$ cat config.mk
export PLATFORM = asap7
export DESIGN_NAME = l1_biu
export DESIGN_NICKNAME = d
export VERILOG_FILES = /design/src/rtl/l1_biu.sv
export SDC_FILE = /design/constraint.sdc
export NUM_CORES = 1
export LEC_CHECK = 0
export BUFFER_PORTS_ARGS = -buffer_cell BUFx2_ASAP7_75t_R
export CAP_MARGIN = 20
export CORE_MARGIN = 1
export CORE_UTILIZATION = 56
export CORNER = TC
export CTS_CLUSTER_SIZE = 30
export DETAILED_ROUTE_END_ITERATION = 10
export GPL_ROUTABILITY_DRIVEN = 0
export MAX_ROUTING_LAYER = M5
export PLACE_DENSITY = 0.93
export RECOVER_POWER = 25
export SLEW_MARGIN = 10
export SYNTH_ARGS = -nofsm -noshare
export SYNTH_HDL_FRONTEND = slang
export SYNTH_SLANG_ARGS = --single-unit
$ cat constraint.sdc
# times in ps, capacitances in fF
create_clock -name clk -period 520 [get_ports clk]
set_input_delay 26 -clock clk [delete_from_list [all_inputs] [get_ports clk]]
set_output_delay 26 -clock clk [all_outputs]
set_load 5 [all_outputs]
$ cat src/rtl/l1_biu.sv
// l1_biu: executes L1 cache transfer requests (refill, writeback, single
// read, single write-through) over a single-beat req/ack memory bus with a
// per-beat timeout.
//
// state    | meaning
// ---------+--------------------------------------------------------------
// IDLE     | waiting for a request from the L1 controller
// SINGLE   | one uncached read or write-through beat on the bus
// FILL_REQ | refill beat outstanding on the bus
// FILL_WR  | refill beat written into the cache SRAM (line_write)
// WB_RD    | cache SRAM read of the writeback beat at addr_count
// WB_REQ   | writeback beat outstanding on the bus
// DONE     | transfer complete, trans_rdy pulse
// ERR      | transfer aborted (mem_err or timeout), bus_error pulse
module l1_biu #(
  parameter int ADDR_WIDTH  = 24,
  parameter int DATA_WIDTH  = 8,
  parameter int LINE_BYTES  = 64,
  parameter int TIMEOUT_CYC = 255
) (
  input  logic                  clk,
  input  logic                  rst_n,
  input  logic                  read_req,
  input  logic                  read_line_req,
  input  logic                  write_through_req,
  input  logic                  write_line_req,
  input  logic [ADDR_WIDTH-1:0] pa,
  input  logic [DATA_WIDTH-1:0] wt_data,
  output logic [DATA_WIDTH-1:0] line_data,
  output logic [7:0]            addr_count,
  output logic                  line_write,
  output logic                  cache_entry_refill,
  output logic                  trans_rdy,
  output logic                  bus_error,
  output logic                  mem_req,
  output logic                  mem_we,
  output logic [ADDR_WIDTH-1:0] mem_addr,
  output logic [DATA_WIDTH-1:0] mem_wdata,
  input  logic [DATA_WIDTH-1:0] mem_rdata,
  input  logic                  mem_ack,
  input  logic                  mem_err
);

  localparam int OFS = $clog2(LINE_BYTES);
  localparam logic [7:0] TMO_LAST = 8'(TIMEOUT_CYC - 1);

  typedef enum logic [2:0] {
    IDLE, SINGLE, FILL_REQ, FILL_WR, WB_RD, WB_REQ, DONE, ERR
  } state_t;

  state_t                     state, state_nx;
  logic [OFS-1:0]             cnt_q;
  logic [OFS-1:0]             cnt_inc;
  logic [7:0]                 tmo_cnt;
  logic [ADDR_WIDTH-OFS-1:0]  base_q;
  logic                       is_fill;
  logic                       last_beat;
  logic                       bus_ack;
  logic                       bus_err;
  logic                       bus_tmo;

  // Responses only count while a request is outstanding; error beats ack.
  assign bus_err   = mem_req & mem_err;
  assign bus_ack   = mem_req & mem_ack & ~mem_err;
  assign bus_tmo   = mem_req & ~mem_ack & ~mem_err & (tmo_cnt == TMO_LAST);
  assign last_beat = &cnt_q;
  assign cnt_inc   = cnt_q + 1'b1;

  assign addr_count         = 8'(cnt_q);
  assign line_write         = (state == FILL_WR);
  assign trans_rdy          = (state == DONE);
  assign cache_entry_refill = (state == DONE) & is_fill;
  assign bus_error          = (state == ERR);

  // State register.
  always_ff @(posedge clk or negedge rst_n) begin
    if (!rst_n) state <= IDLE;
    else        state <= state_nx;
  end

  // Next-state decode; line ops outrank single ops, writeback outranks refill.
  always_comb begin
    state_nx = state;
    case (state)
      IDLE: begin
        if (write_line_req)                      state_nx = WB_RD;
        else if (read_line_req)                  state_nx = FILL_REQ;
        else if (write_through_req || read_req)  state_nx = SINGLE;
      end
      SINGLE: begin
        if (bus_err || bus_tmo) state_nx = ERR;
        else if (bus_ack)       state_nx = DONE;
      end
      FILL_REQ: begin
        if (bus_err || bus_tmo) state_nx = ERR;
        else if (bus_ack)       state_nx = FILL_WR;
      end
      FILL_WR:  state_nx = last_beat ? DONE : FILL_REQ;
      WB_RD:    state_nx = WB_REQ;
      WB_REQ: begin
        if (bus_err || bus_tmo) state_nx = ERR;
        else if (bus_ack)       state_nx = last_beat ? DONE : WB_RD;
      end
      DONE:     state_nx = IDLE;
      ERR:      state_nx = IDLE;
      default:  state_nx = IDLE;
    endcase
  end

  // Bus request, beat counter, timeout counter and read-data registers.
  always_ff @(posedge clk or negedge rst_n) begin
    if (!rst_n) begin
      mem_req   <= 1'b0;
      mem_we    <= 1'b0;
      mem_addr  <= '0;
      mem_wdata <= '0;
      line_data <= '0;
      cnt_q     <= '0;
      tmo_cnt   <= '0;
      base_q    <= '0;
      is_fill   <= 1'b0;
    end else begin
      case (state)
        IDLE: begin
          tmo_cnt <= '0;
          cnt_q   <= '0;
          if (state_nx != IDLE) begin
            base_q  <= pa[ADDR_WIDTH-1:OFS];
            is_fill <= (state_nx == FILL_REQ);
          end
          if (state_nx == SINGLE) begin
            mem_req   <= 1'b1;
            mem_we    <= write_through_req;
            mem_addr  <= pa;
            mem_wdata <= wt_data;
          end else if (state_nx == FILL_REQ) begin
            mem_req  <= 1'b1;
            mem_we   <= 1'b0;
            mem_addr <= {pa[ADDR_WIDTH-1:OFS], {OFS{1'b0}}};
          end
        end
        SINGLE, FILL_REQ, WB_REQ: begin
          if (bus_ack || bus_err || bus_tmo) begin
            mem_req <= 1'b0;
            mem_we  <= 1'b0;
            tmo_cnt <= '0;
          end else begin
            tmo_cnt <= tmo_cnt + 8'd1;
          end
          if (bus_ack && !mem_we) line_data <= mem_rdata;
          if (bus_ack && state == WB_REQ && !last_beat) cnt_q <= cnt_inc;
        end
        FILL_WR: begin
          if (!last_beat) begin
            cnt_q    <= cnt_inc;
            mem_req  <= 1'b1;
            mem_addr <= {base_q, cnt_inc};
          end
        end
        WB_RD: begin
          // SRAM data for addr_count is valid by the end of this cycle.
          mem_req   <= 1'b1;
          mem_we    <= 1'b1;
          mem_wdata <= wt_data;
          mem_addr  <= {base_q, cnt_q};
        end
        default: ;
      endcase
    end
  end

endmodule

# Word level (Yosys, flattened, before mapping)
# Cells that the tools add are included.
[word_totals]
input_bits = 48
word_cells = 94
output_inout_bits = 54
ff_bits = 78
[op_classes]
reduce_logical = 27
bitwise_logic = 9
mux = 31
n_addsub = 2
n_eq_ne = 15
[ops]
columns = ["cell", "n"]
rows = [
  ["$mux W24", 3],
  ["$pmux W24 S3", 1],
  ["$pmux W8 S2", 2],
  ["$mux W3", 10],
  ["$pmux W3 S7", 1],
  ["$pmux W6 S3", 1],
  ["$mux W8", 2],
  ["$eq A3 B3 Y1 const B", 4],
  ["$mux W6", 2],
  ["$reduce_bool A3 Y1", 4],
  ["$eq A3 B2 Y1 const B", 3],
  ["$reduce_and A3 Y1", 3],
  ["$add A8 B1 Y8 const B", 1],
  ["$eq A8 B8 Y1 const B", 1],
  ["$ne A2 B2 Y1 const B", 4],
  ["$and A1 B1 Y1", 7],
  ["$add A6 B1 Y6 const B", 1],
  ["$eq A3 B1 Y1 const B", 2],
  ["$mux W1", 6],
  ["$reduce_and A2 Y1", 3],
  ["$reduce_and A6 Y1", 1],
  ["$logic_or A1 B1 Y1", 4],
  ["$pmux W1 S4", 1],
  ["$reduce_and A4 Y1", 1],
  ["other kinds (11)", 16],
]

# Longest topological paths before layout
# Gate-level depths: netlist of run 1.
[depth]
depth_word = 11
ltp_mapped = 11
ltp_nobuf = 8

# Worst setup path before layout of run 1
# No wires, ideal clock.
[synth_path]
kind = "reg-to-reg"
start = "register tmo_cnt[3]"
end = "register base_q[16]"
setup_time_ps = 18.8
setup_slack_ps = 127.7
period_less_slack_ps = 392.3
stages_incl_launch_ff = 10
t_required_ps = 501.2
arrival_ps = 373.5
cell_sequence = "DFFASRHQNx1 > OR4x1 > OR4x1 > OA211x2 > AO221x1 > AO21x1 > BUFx3 > BUFx2 > NAND2x1 > OA21x2"
[synth_via]
elab_chain_cells = 7
word_cells_on_any_way = 9
classes_between = "eq/ne: 1; mux: 4; bitwise: 1; reduce/logical: 3"
[synth_lines]
columns = ["item", "line_no", "rtl"]
rows = [
  ["from (decl)", "54", "logic [7:0] tmo_cnt;"],
  ["from (signal assigned)", "148", "tmo_cnt <= tmo_cnt + 8'd1;"],
  ["$eq A8 B8 Y1 (*)", "65", "assign bus_tmo = mem_req & ~mem_ack & ~mem_err & (tmo_cnt == TMO_LAST);"],
  ["$and A1 B1 Y1 (*)", "65", ""],
  ["$logic_or A1 B1 Y1 (*)", "91, 95, 101", ""],
  ["$mux W3, on equally long branches", "91, 101, 95", ""],
  ["$pmux W3 S7 (*)", "84", "case (state)"],
  ["$reduce_bool A3 Y1 (*)", "127", "if (state_nx != IDLE) begin"],
  ["$reduce_and A2 Y1 (no line) (*)", "--", ""],
  ["to (signal assigned)", "128", "base_q <= pa[ADDR_WIDTH-1:OFS];"],
  ["to (decl)", "55", "logic [ADDR_WIDTH-OFS-1:0] base_q;"],
]
# Mark *: on every way between the ends. The rest lies on a longest branch, timed or not.
# A chain may end at the register's enable or synchronous reset.

# Final worst setup path of run 1
[layout_path]
start = "register state[0]"
end = "register mem_addr[5]"
[layout_via]
elab_chain_cells = 7
word_cells_on_any_way = 27
classes_between = "eq/ne: 11; mux: 12; reduce/logical: 4"
[layout_lines]
columns = ["item", "line_no", "rtl"]
rows = [
  ["from (decl)", "51", "state_t state, state_nx;"],
  ["from (signal assigned)", "78", "else state <= state_nx;"],
  ["$mux W3", "88", "else if (write_through_req || read_req) state_nx = SINGLE;"],
  ["$mux W3", "87", "else if (read_line_req) state_nx = FILL_REQ;"],
  ["$mux W3", "86", "if (write_line_req) state_nx = WB_RD;"],
  ["$pmux W3 S7", "84", ""],
  ["$eq A3 B2 Y1 or $eq A3 B1 Y1 (tied branches)", "136, 131", ""],
  ["$ne A3 B3 Y1 (no line) or $mux W24 (tied branches)", "--", ""],
  ["$reduce_and A3 Y1 (no line) or $pmux W24 S3 (tied branches)", "--", ""],
  ["to (signal assigned)", "134", "mem_addr <= pa;"],
  ["to (signal assigned)", "139", "mem_addr <= {pa[ADDR_WIDTH-1:OFS], {OFS{1'b0}}};"],
  ["to (signal assigned)", "157", "mem_addr <= {base_q, cnt_inc};"],
  ["to (decl)", "37", "output logic [ADDR_WIDTH-1:0] mem_addr,"],
]
# Parallel ways exist; a longest one is shown, timed or not.

==> results of run 1 <==
flip-flops by register name, summed over array words and instances (netlist names):
signal,cells
base_q,18
mem_we,1
state,3
mem_wdata,8
cnt_q,6
mem_req,1
tmo_cnt,8
mem_addr,24
is_fill,1
line_data,8
metal layers:
layer  part of all wire [%]  up-vias  GRT usage [%]
M4                      9.7       86           2.18
M6                        0        0              -
M7                        0        -              -
M3                       52      378           23.2
M1                        -     1913              -
M5                      4.1        0           3.75
M2                       34     2651           23.8
synthesized netlist by cell type:
| master | instances | share of area, % |
|---|---|---|
| BUFx2 | 16 | 1.8 |
| AO31x2 | 1 | 0.37 |
| OAI21x1 | 5 | 0.92 |
| OA21x2 | 36 | 5.8 |
| AND4x1 | 1 | 0.16 |
| AO21x1 | 38 | 5.2 |
| BUFx4f | 3 | 0.55 |
| OR2x2 | 13 | 1.8 |
| NAND3x1 | 1 | 0.25 |
| AND2x2 | 12 | 1.6 |
| OR3x1 | 8 | 1.1 |
| OR5x1 | 2 | 0.37 |
| BUFx3 | 4 | 0.55 |
| OA31x2 | 1 | 0.34 |
| AND3x1 | 31 | 4.3 |
| OR4x1 | 7 | 1.1 |
| XNOR2x2 | 5 | 1.3 |
| BUFx6f | 1 | 0.23 |
| DFFASRHQNx1 | 78 | 46 |
| OAI22x1 | 1 | 0.23 |
| NAND2x2 | 1 | 0.23 |
| OA211x2 | 7 | 1.3 |
| OA222x2 | 6 | 1.6 |
| NOR2x1 | 39 | 5.4 |
| AOI21x1 | 24 | 4.4 |
| OR2x4 | 1 | 0.18 |
| AO32x1 | 2 | 0.37 |
| XOR2x2 | 3 | 0.76 |
| TIELOx1 | 1 | 0.069 |
| AO221x1 | 1 | 0.23 |
| INVx1 | 67 | 4.6 |
| NAND2x1 | 37 | 5.1 |
| BUFx12f | 2 | 0.82 |
| TIEHIx1 | 1 | 0.069 |
| AOI22x1 | 2 | 0.46 |
cells by family after synthesis:
family	after synthesis	share of synthesized area, %
flops	78	46.5
compound gates	124	21.2
simple gates	153	21.6
xor+xnor	8	2.02
other cells	2	0.137
buf+inv	93	8.59
layout make-up:
cell class	instances	share of cell area (%)
clock buffers	13	1.61
clock inverters	2	0.196
inverters	67	3.59
multi-input cells	285	34.9
flip-flops and latches	78	36.2
well taps	78	2.78
tie cells	80	4.28
repair buffers	182	16.4
report_power, final:
part           total (uW)  internal, uW  switching, uW
Sequential            369           296           72.7
Clock                 103          43.4           60.0
Combinational         733           308            425
metrics by stage:
step           instances  instance area [sq um]  setup slack, ps  hold slack, ps
2_1_floorplan        536                   67.1              128            4.84
3_3_place_gp         694                   74.7             95.3            50.7
3_5_place_dp         694                   74.7             90.1            50.9
4_1_cts              785                   81.7             80.4            5.89
5_1_grt              785                   81.7             59.6            3.73
6_report             785                   81.7             69.8            6.51
how the worst max path moves through the flow:
stage / from / endpoint / slack (ps)
finish: state[0] / mem_addr[5] / 70
detailed placement: tmo_cnt[3] / mem_addr[3] / 90
global placement: tmo_cnt[3] / mem_addr[3] / 95
global route: state[0] / mem_addr[5] / 60
floorplan: tmo_cnt[3] / base_q[16] / 128
CTS: tmo_cnt[3] / mem_addr[8] / 80
worst max-delay path, cell delays in order (launching register included):
cell	delay, ps
DFFASRHQNx1	113
NOR2x1	32
NAND2x1	42
INVx1	29
AND2x2	30
OR3x1	30
OR4x1	53
NAND2x2	49
BUFx6f	41
AOI21x1	15
==> results.json, run 1 <==
{
  "synthDistinctLibCells": 35,
  "crit-reg2reg-launch": "state[0]",
  "power_leakage_uw": 0.0548,
  "status": "complete, no violations",
  "multi_input_area_sq_um": 28.5,
  "clock_sink_count": 78,
  "maxCapViolations": 0,
  "fin_crit_ps": 450,
  "vdd_drop_max_v": 0.00758,
  "hp-class": "input port to asynchronous set/reset pin",
  "hpwlAfterDp_microns": 957,
  "seq_area_frac_synth_pct": 46.5,
  "finalCritPeriodShare_pct": 86.6,
  "wl_m3_microns": 738,
  "powerDensity_nw_per_um2": 14800,
  "ff2ff_path_depth": 9,
  "crit_path_max_fanout": 14,
  "nFillCells": 497,
  "setup_viol": 0,
  "finalPower_uw": 1210,
  "grt_pass1_wl_mm": 2.33,
  "timing_worst_setup_path_type": "flip-flop to flip-flop",
  "drive_gt1_share_pct": 40.0,
  "cts_resized": 0,
  "synth_warnings": 1,
  "cp.required_ps": 580,
  "ios": 102,
  "gr-usage-all-layers_pct": 14.2,
  "via_count": 5028,
  "io_buffer_count": 99,
  "end_kind": "flip-flop",
  "syn2layout_area_growth_pct": 28.3,
  "cts_buffer_depth": 2,
  "cts-hold-fix-buffers": 76,
  "core_area_sq_um": 111,
  "ff_latch_area_sq_um": 29.6,
  "die_x_microns": 12.7,
  "layout_commonest_cell": "BUFx2",
  "m4_length_microns": 137,
  "nNetsFinal": 751,
  "netlist_instances": 458,
  "drt_iter0_drc": 133,
  "max_freq_mhz": 2220,
  "wirelength_mm": 1.41,
  "skew_ps": 6.25,
  "hold_viol": 0,
  "final_cell_mix": "BUFx2, DFFASRHQNx1, TIEHIx1, INVx1, NOR2x1",
  "wire_per_inst_microns": 1.80,
  "ys_ff_latch": 78,
  "num_antenna_cells": 0,
  "dieArea_sq_um": 160,
  "grt.overflow.total": 0,
  "final_max_slew_viol_count": 0,
  "clkTransAtPathRegs_ps": 40,
  "grt_pass1_vias": 4830,
  "syn_area_sq_um": 63.6,
  "htree_levels": 3,
  "startpoint_type": "flip-flop",
  "firstDrtPassIters": 4,
  "start_util_pct": 57.1,
  "cts_tree": "done",
  "rrSetupSlack_ps": 70,
  "cp.arrival_ps": 511,
  "cts_setup_buffers": 0,
  "drc": 0,
  "relSlewSlack_pct": 31.2,
  "cts-root-buf": "BUFx2",
  "rsz0062_at_grt": "no",
  "ant_nets": 0,
  "tightest_slew_ps": 220,
  "regToRegEndpoint": "mem_addr[5]",
  "cts_buffers": 9,
  "m2_length_microns": 480,
  "fin_util_pct": 73.3,
  "routed_via_density": 6.41,
  "die_h_microns": 12.7,
  "grt_max_degree": 49,
  "synth_area_per_cell_sq_um": 0.139,
  "tns_ps": 0,
  "clk_latency_ps": 65,
  "rows": 39
}
Note: power is estimated with default switching activity, not from simulation.
==> inputs of run 2 (changes only) <==
Settings changed: MAX_ROUTING_LAYER M5 to unset.
==> run 2 against run 1 <==
  * Hold slack lost 2.6 ps
  * Largest power group unchanged
  * Largest cell class unchanged
  * Maximum frequency rose by 0.11%
  * Critical endpoint is now mem_addr[4]
  * Clock power hardly changed
  * Core utilization hardly changed
==> results.json, run 2 (synthesized netlist as in run 1, its figures left out) <==
{
  "dieArea_sq_um": 160,
  "place_ws_ps": 87.2,
  "powerDensity_nw_per_um2": 14700,
  "nFillCells": 488,
  "num_antenna_cells": 0,
  "grt_max_degree": 49,
  "largest_register": "mem_addr",
  "ant_nets": 0,
  "max_freq_mhz": 2220,
  "skew_ps": 7.16,
  "start_util_pct": 57.1,
  "wire_per_inst_microns": 1.75,
  "cpMostUsedCell": "OR4x1",
  "status": "complete, no violations",
  "clk_latency_ps": 67,
  "hpwlAfterDp_microns": 958,
  "reg_top3": "mem_addr x24, base_q x18",
  "grt_pass1_wl_mm": 2.22,
  "routed_via_density": 6.52,
  "setup_viol": 0,
  "finalCritPeriodShare_pct": 86.5,
  "die_h_microns": 12.7,
  "cts_buffers": 9,
  "crit_path_max_fanout": 13,
  "drt_iter0_drc": 136,
  "syn2layout_area_growth_pct": 28.3,
  "ios": 102,
  "cp.arrival_ps": 512,
  "end_kind": "flip-flop",
  "die_x_microns": 12.7,
  "critPathMaxStageDelay_ps": 82,
  "cp_slowest_cell": "DFFASRHQNx1",
  "layout_commonest_cell": "BUFx2",
  "via_count": 5128,
  "largest_reg_flops": 24,
  "cts_tree": "done",
  "nNetsFinal": 751,
  "cts_buffer_depth": 2,
  "drc": 0,
  "grt_pass1_vias": 4739,
  "wirelength_mm": 1.38,
  "maxCapViolations": 0,
  "clock_sink_count": 78,
  "relSlewSlack_pct": 32.3,
  "core_area_sq_um": 111,
  "hp-class": "input port to flip-flop",
  "grt.overflow.total": 0,
  "tightest_slew_ps": 217,
  "cp.required_ps": 583,
  "clkTransAtPathRegs_ps": 43,
  "final_max_slew_viol_count": 0,
  "io_buffer_count": 99,
  "firstDrtPassIters": 4,
  "final_cell_mix": "BUFx2, DFFASRHQNx1, TIEHIx1, INVx1, NOR2x1",
  "gr-usage-all-layers_pct": 10.3,
  "cts-root-buf": "BUFx2",
  "power_leakage_uw": 0.0547,
  "fin_crit_ps": 450,
  "worst_slack_ps": 70.3,
  "cp_cell_sequence": "OR4x1 > OR4x1 > OA211x2 > OR3x1 > OR4x1 > NAND2x2 > BUFx6f > AOI21x1",
  "drive_gt1_share_pct": 40.1,
  "vdd_drop_max_v": 0.00672,
  "rsz0062_at_grt": "no",
  "startpoint_type": "flip-flop",
  "hold_viol": 0,
  "rows": 39,
  "htree_levels": 3,
  "timing_worst_setup_path_type": "flip-flop to flip-flop",
  "tns_ps": 0
}
## run 2: power breakdown
group	internal, uW	leakage [uW]	switching, uW
registers	296	0.0139	71.8
logic	308	0.0392	422
clock network	37.5	0.00164	64.7
total	642	0.0547	558
## run 2: path summary, 6_finish.rpt
kind	slack [ps]	startpoint	cells after the start	to
setup / recovery	70	tmo_cnt[3]	8	mem_addr[4]
hold reg to reg	62	cnt_q[4]	1	cnt_q[4]
hold / removal	4	pa[9]	5	mem_addr[9]
max in group asynchronous	354	rst_n	3	base_q[4]
setup reg to reg	70	tmo_cnt[3]	8	mem_addr[4]
min in group asynchronous	5	rst_n	2	base_q[7]
## run 2: area by class of cell
cell class                      instances  area, sq um  share of cell area, %
Multi-Input combinational cell        285         28.5                   34.9
Clock inverter                          4        0.350                  0.428
Clock buffer                           12         1.11                   1.36
Inverter                               67         2.93                   3.59
Tie cell                               80         3.50                   4.28
Tap cell                               78         2.27                   2.79
Timing Repair Buffer                  182         13.4                   16.4
Sequential cell                        78         29.6                   36.2
## run 2: critical path: cells and delay by family, from the launching register on
family | cells | cell delay [ps]
AND/OR/NAND/NOR | 5 | 246
AO/OA/AOI/OAI | 2 | 67
buffers and inverters | 1 | 40
flip-flops | 1 | 82
## run 2: routing by layer
metal | vias up | GRT usage (%) | wire length, microns
M2 | 2719 | 23.0 | 452
M4 | 70 | 2.50 | 156
M1 | 1914 | - | -
M6 | 0 | 0 | 0
M3 | 425 | 21.4 | 704
M7 | - | 0 | 0
M5 | 0 | 3.78 | 62
## run 2: through the flow
| step | total power (uW) | util (%) | hold slack (ps) | area, sq um | cells |
|---|---|---|---|---|---|
| 2_1_floorplan | 999 | - | 4.84 | 67.1 | 536 |
| 3_3_place_gp | 1070 | 67.0 | 50.7 | 74.7 | 694 |
| 3_5_place_dp | 1090 | 67.0 | 50.9 | 74.7 | 694 |
| 4_1_cts | 1190 | 73.3 | 3.14 | 81.7 | 786 |
| 5_1_grt | 1240 | 73.3 | 0.322 | 81.7 | 786 |
| 6_report | 1200 | 73.3 | 3.90 | 81.7 | 786 |
## run 2: repair_timing
item / 4_1_cts / 5_1_grt
hold buffers: 76 / 0
setup buffers: 0 / 0
resized for setup: 0 / 0
endpoints found under the hold margin: 75 / 0
==> inputs of run 3 (changes only) <==
Settings changed: CORE_UTILIZATION 56 to 60, PLACE_DENSITY 0.93 to 0.95.
Clock period 520 ps to 570 ps, I/O delays scaled along.
==> run 3 against run 2 <==
  * Clock-buffer cell count stayed put
  * Global-route usage is 1.0 points higher
  * Flip-flop and latch count did not move
  * Sequential power fell by 9.0%
  * Largest power group unchanged
  * Highest routed layer unchanged
  * Die area down 5.6%
  * Maximum frequency down 3.3%
==> results.json, run 3 (synthesized netlist as in run 1, its figures left out) <==
{
  "critPathMaxStageDelay_ps": 115,
  "setup_viol": 0,
  "final_cell_mix": "BUFx2, DFFASRHQNx1, TIEHIx1, INVx1, NOR2x1",
  "firstDrtPassIters": 4,
  "fin_crit_ps": 465,
  "cts_buffer_depth": 2,
  "tns_ps": 0,
  "end_kind": "flip-flop",
  "cp_cell_sequence": "NOR2x1 > NAND2x1 > INVx1 > AND2x2 > OR3x1 > OR4x1 > NAND2x2 > AO21x1",
  "clk_latency_ps": 68,
  "finalPower_uw": 1090,
  "nNetsFinal": 749,
  "hp-class": "input port to asynchronous set/reset pin",
  "ios": 102,
  "drt_iter0_drc": 158,
  "cp.arrival_ps": 515,
  "largest_reg_flops": 24,
  "wirelength_mm": 1.36,
  "wire_per_inst_microns": 1.75,
  "ant_nets": 0,
  "skew_ps": 6.65,
  "whs_ps": 4.82,
  "clkTransAtPathRegs_ps": 38,
  "largest_register": "mem_addr",
  "power_leakage_uw": 0.0545,
  "num_antenna_cells": 0,
  "reg_top3": "mem_addr x24, base_q x18",
  "start_util_pct": 62.1,
  "nFillCells": 469,
  "relSlewSlack_pct": 25.1,
  "final_max_slew_viol_count": 0,
  "routed_via_density": 6.49,
  "crit_path_max_fanout": 25,
  "cts-root-buf": "BUFx2",
  "cp_slowest_cell": "DFFASRHQNx1",
  "core_area_sq_um": 102,
  "timing_worst_setup_path_type": "flip-flop to flip-flop",
  "layout_commonest_cell": "BUFx2",
  "grt_pass1_vias": 4873,
  "syn2layout_area_growth_pct": 27.8,
  "grt_max_degree": 54,
  "rows": 37,
  "finalCritPeriodShare_pct": 81.6,
  "die_x_microns": 12.3,
  "hold_viol": 0,
  "gr-usage-all-layers_pct": 11.4,
  "clock_sink_count": 78,
  "fin_util_pct": 79.4,
  "drive_gt1_share_pct": 39.9,
  "grt.overflow.total": 0,
  "ff2ff_path_depth": 8,
  "cts_tree": "done",
  "cts_resized": 0,
  "status": "complete, no violations",
  "via_count": 5064,
  "vdd_drop_max_v": 0.00558,
  "cp.required_ps": 620,
  "max_freq_mhz": 2150,
  "rsz0062_at_grt": "no",
  "ff_latch_area_sq_um": 29.6,
  "drc": 0,
  "cts_setup_buffers": 0,
  "grt_pass1_wl_mm": 2.23,
  "htree_levels": 3,
  "io_buffer_count": 99,
  "maxCapViolations": 0,
  "die_h_microns": 12.3,
  "cts_buffers": 9,
  "multi_input_area_sq_um": 28.5,
  "tightest_slew_ps": 240,
  "hpwlAfterDp_microns": 941,
  "powerDensity_nw_per_um2": 13400,
  "dieArea_sq_um": 151,
  "startpoint_type": "flip-flop"
}
run 3: changes by cell type in the layout (fill, tap and decap cells not counted):
| cell | change |
|---|---|
| INVx5 | +1 |
| INVx6 | -1 |
| BUFx6f | -1 |
| BUFx3 | +1 |
| INVx4 | +1 |
| BUFx2 | -2 |
| INVx3 | -1 |
run 3: repair_timing:
action	in CTS	in global routing
hold buffers	75	0
endpoints found under the hold margin	59	0
endpoints found under the setup margin	0	0
run 3: worst max-delay path, delay by kind of cell, from the launching register on:
family          cells  cell delay (ps)
flops               1              115
buf+inv             1               29
simple gates        6              262
compound gates      1               35
run 3: layout make-up:
type,count,share of cell area [%]
multi-input combinational,285,35.1
inverter,67,3.60
timing repair buffer,180,16.2
sequential,78,36.4
clock buffer,12,1.36
tie,80,4.30
tap,74,2.65
clock inverter,4,0.430
run 3: per-layer routing:
metal  global-route usage (%)  up-vias  routed length [microns]
M4                       3.46       81                      171
M5                       4.43        0                       64
M7                          0        -                        0
M6                          0        0                        0
M2                       23.3     2668                      412
M3                       24.4      405                      714
M1                          -     1910                        -
run 3: report_power, final:
| part | internal (uW) | switching [uW] | leakage [uW] | total, uW |
|---|---|---|---|---|
| Combinational | 277 | 384 | 0.0390 | 661 |
| Sequential | 270 | 64.6 | 0.0139 | 334 |
| Clock | 34.2 | 58.3 | 0.00164 | 92.6 |
| Total | 581 | 507 | 0.0545 | 1090 |
run 3: stage by stage:
step / std cells / instance area, sq um / worst slack, ps
2_1_floorplan: 536 / 67.1 / 178
3_3_place_gp: 689 / 74.4 / 136
3_5_place_dp: 689 / 74.4 / 120
4_1_cts: 780 / 81.3 / 113
5_1_grt: 780 / 81.3 / 87.8
6_report: 780 / 81.3 / 105
run 3: worst paths after layout:
| check | end | startpoint | slack (ps) |
|---|---|---|---|
| min in group clk | mem_addr[22] | pa[22] | 6 |
| max in group asynchronous | mem_addr[11] | rst_n | 425 |
| setup reg to reg | mem_req | state[0] | 105 |
| hold / removal | base_q[3] | rst_n | 5 |
| setup / recovery | mem_req | state[0] | 105 |
| hold reg to reg | cnt_q[4] | cnt_q[4] | 63 |
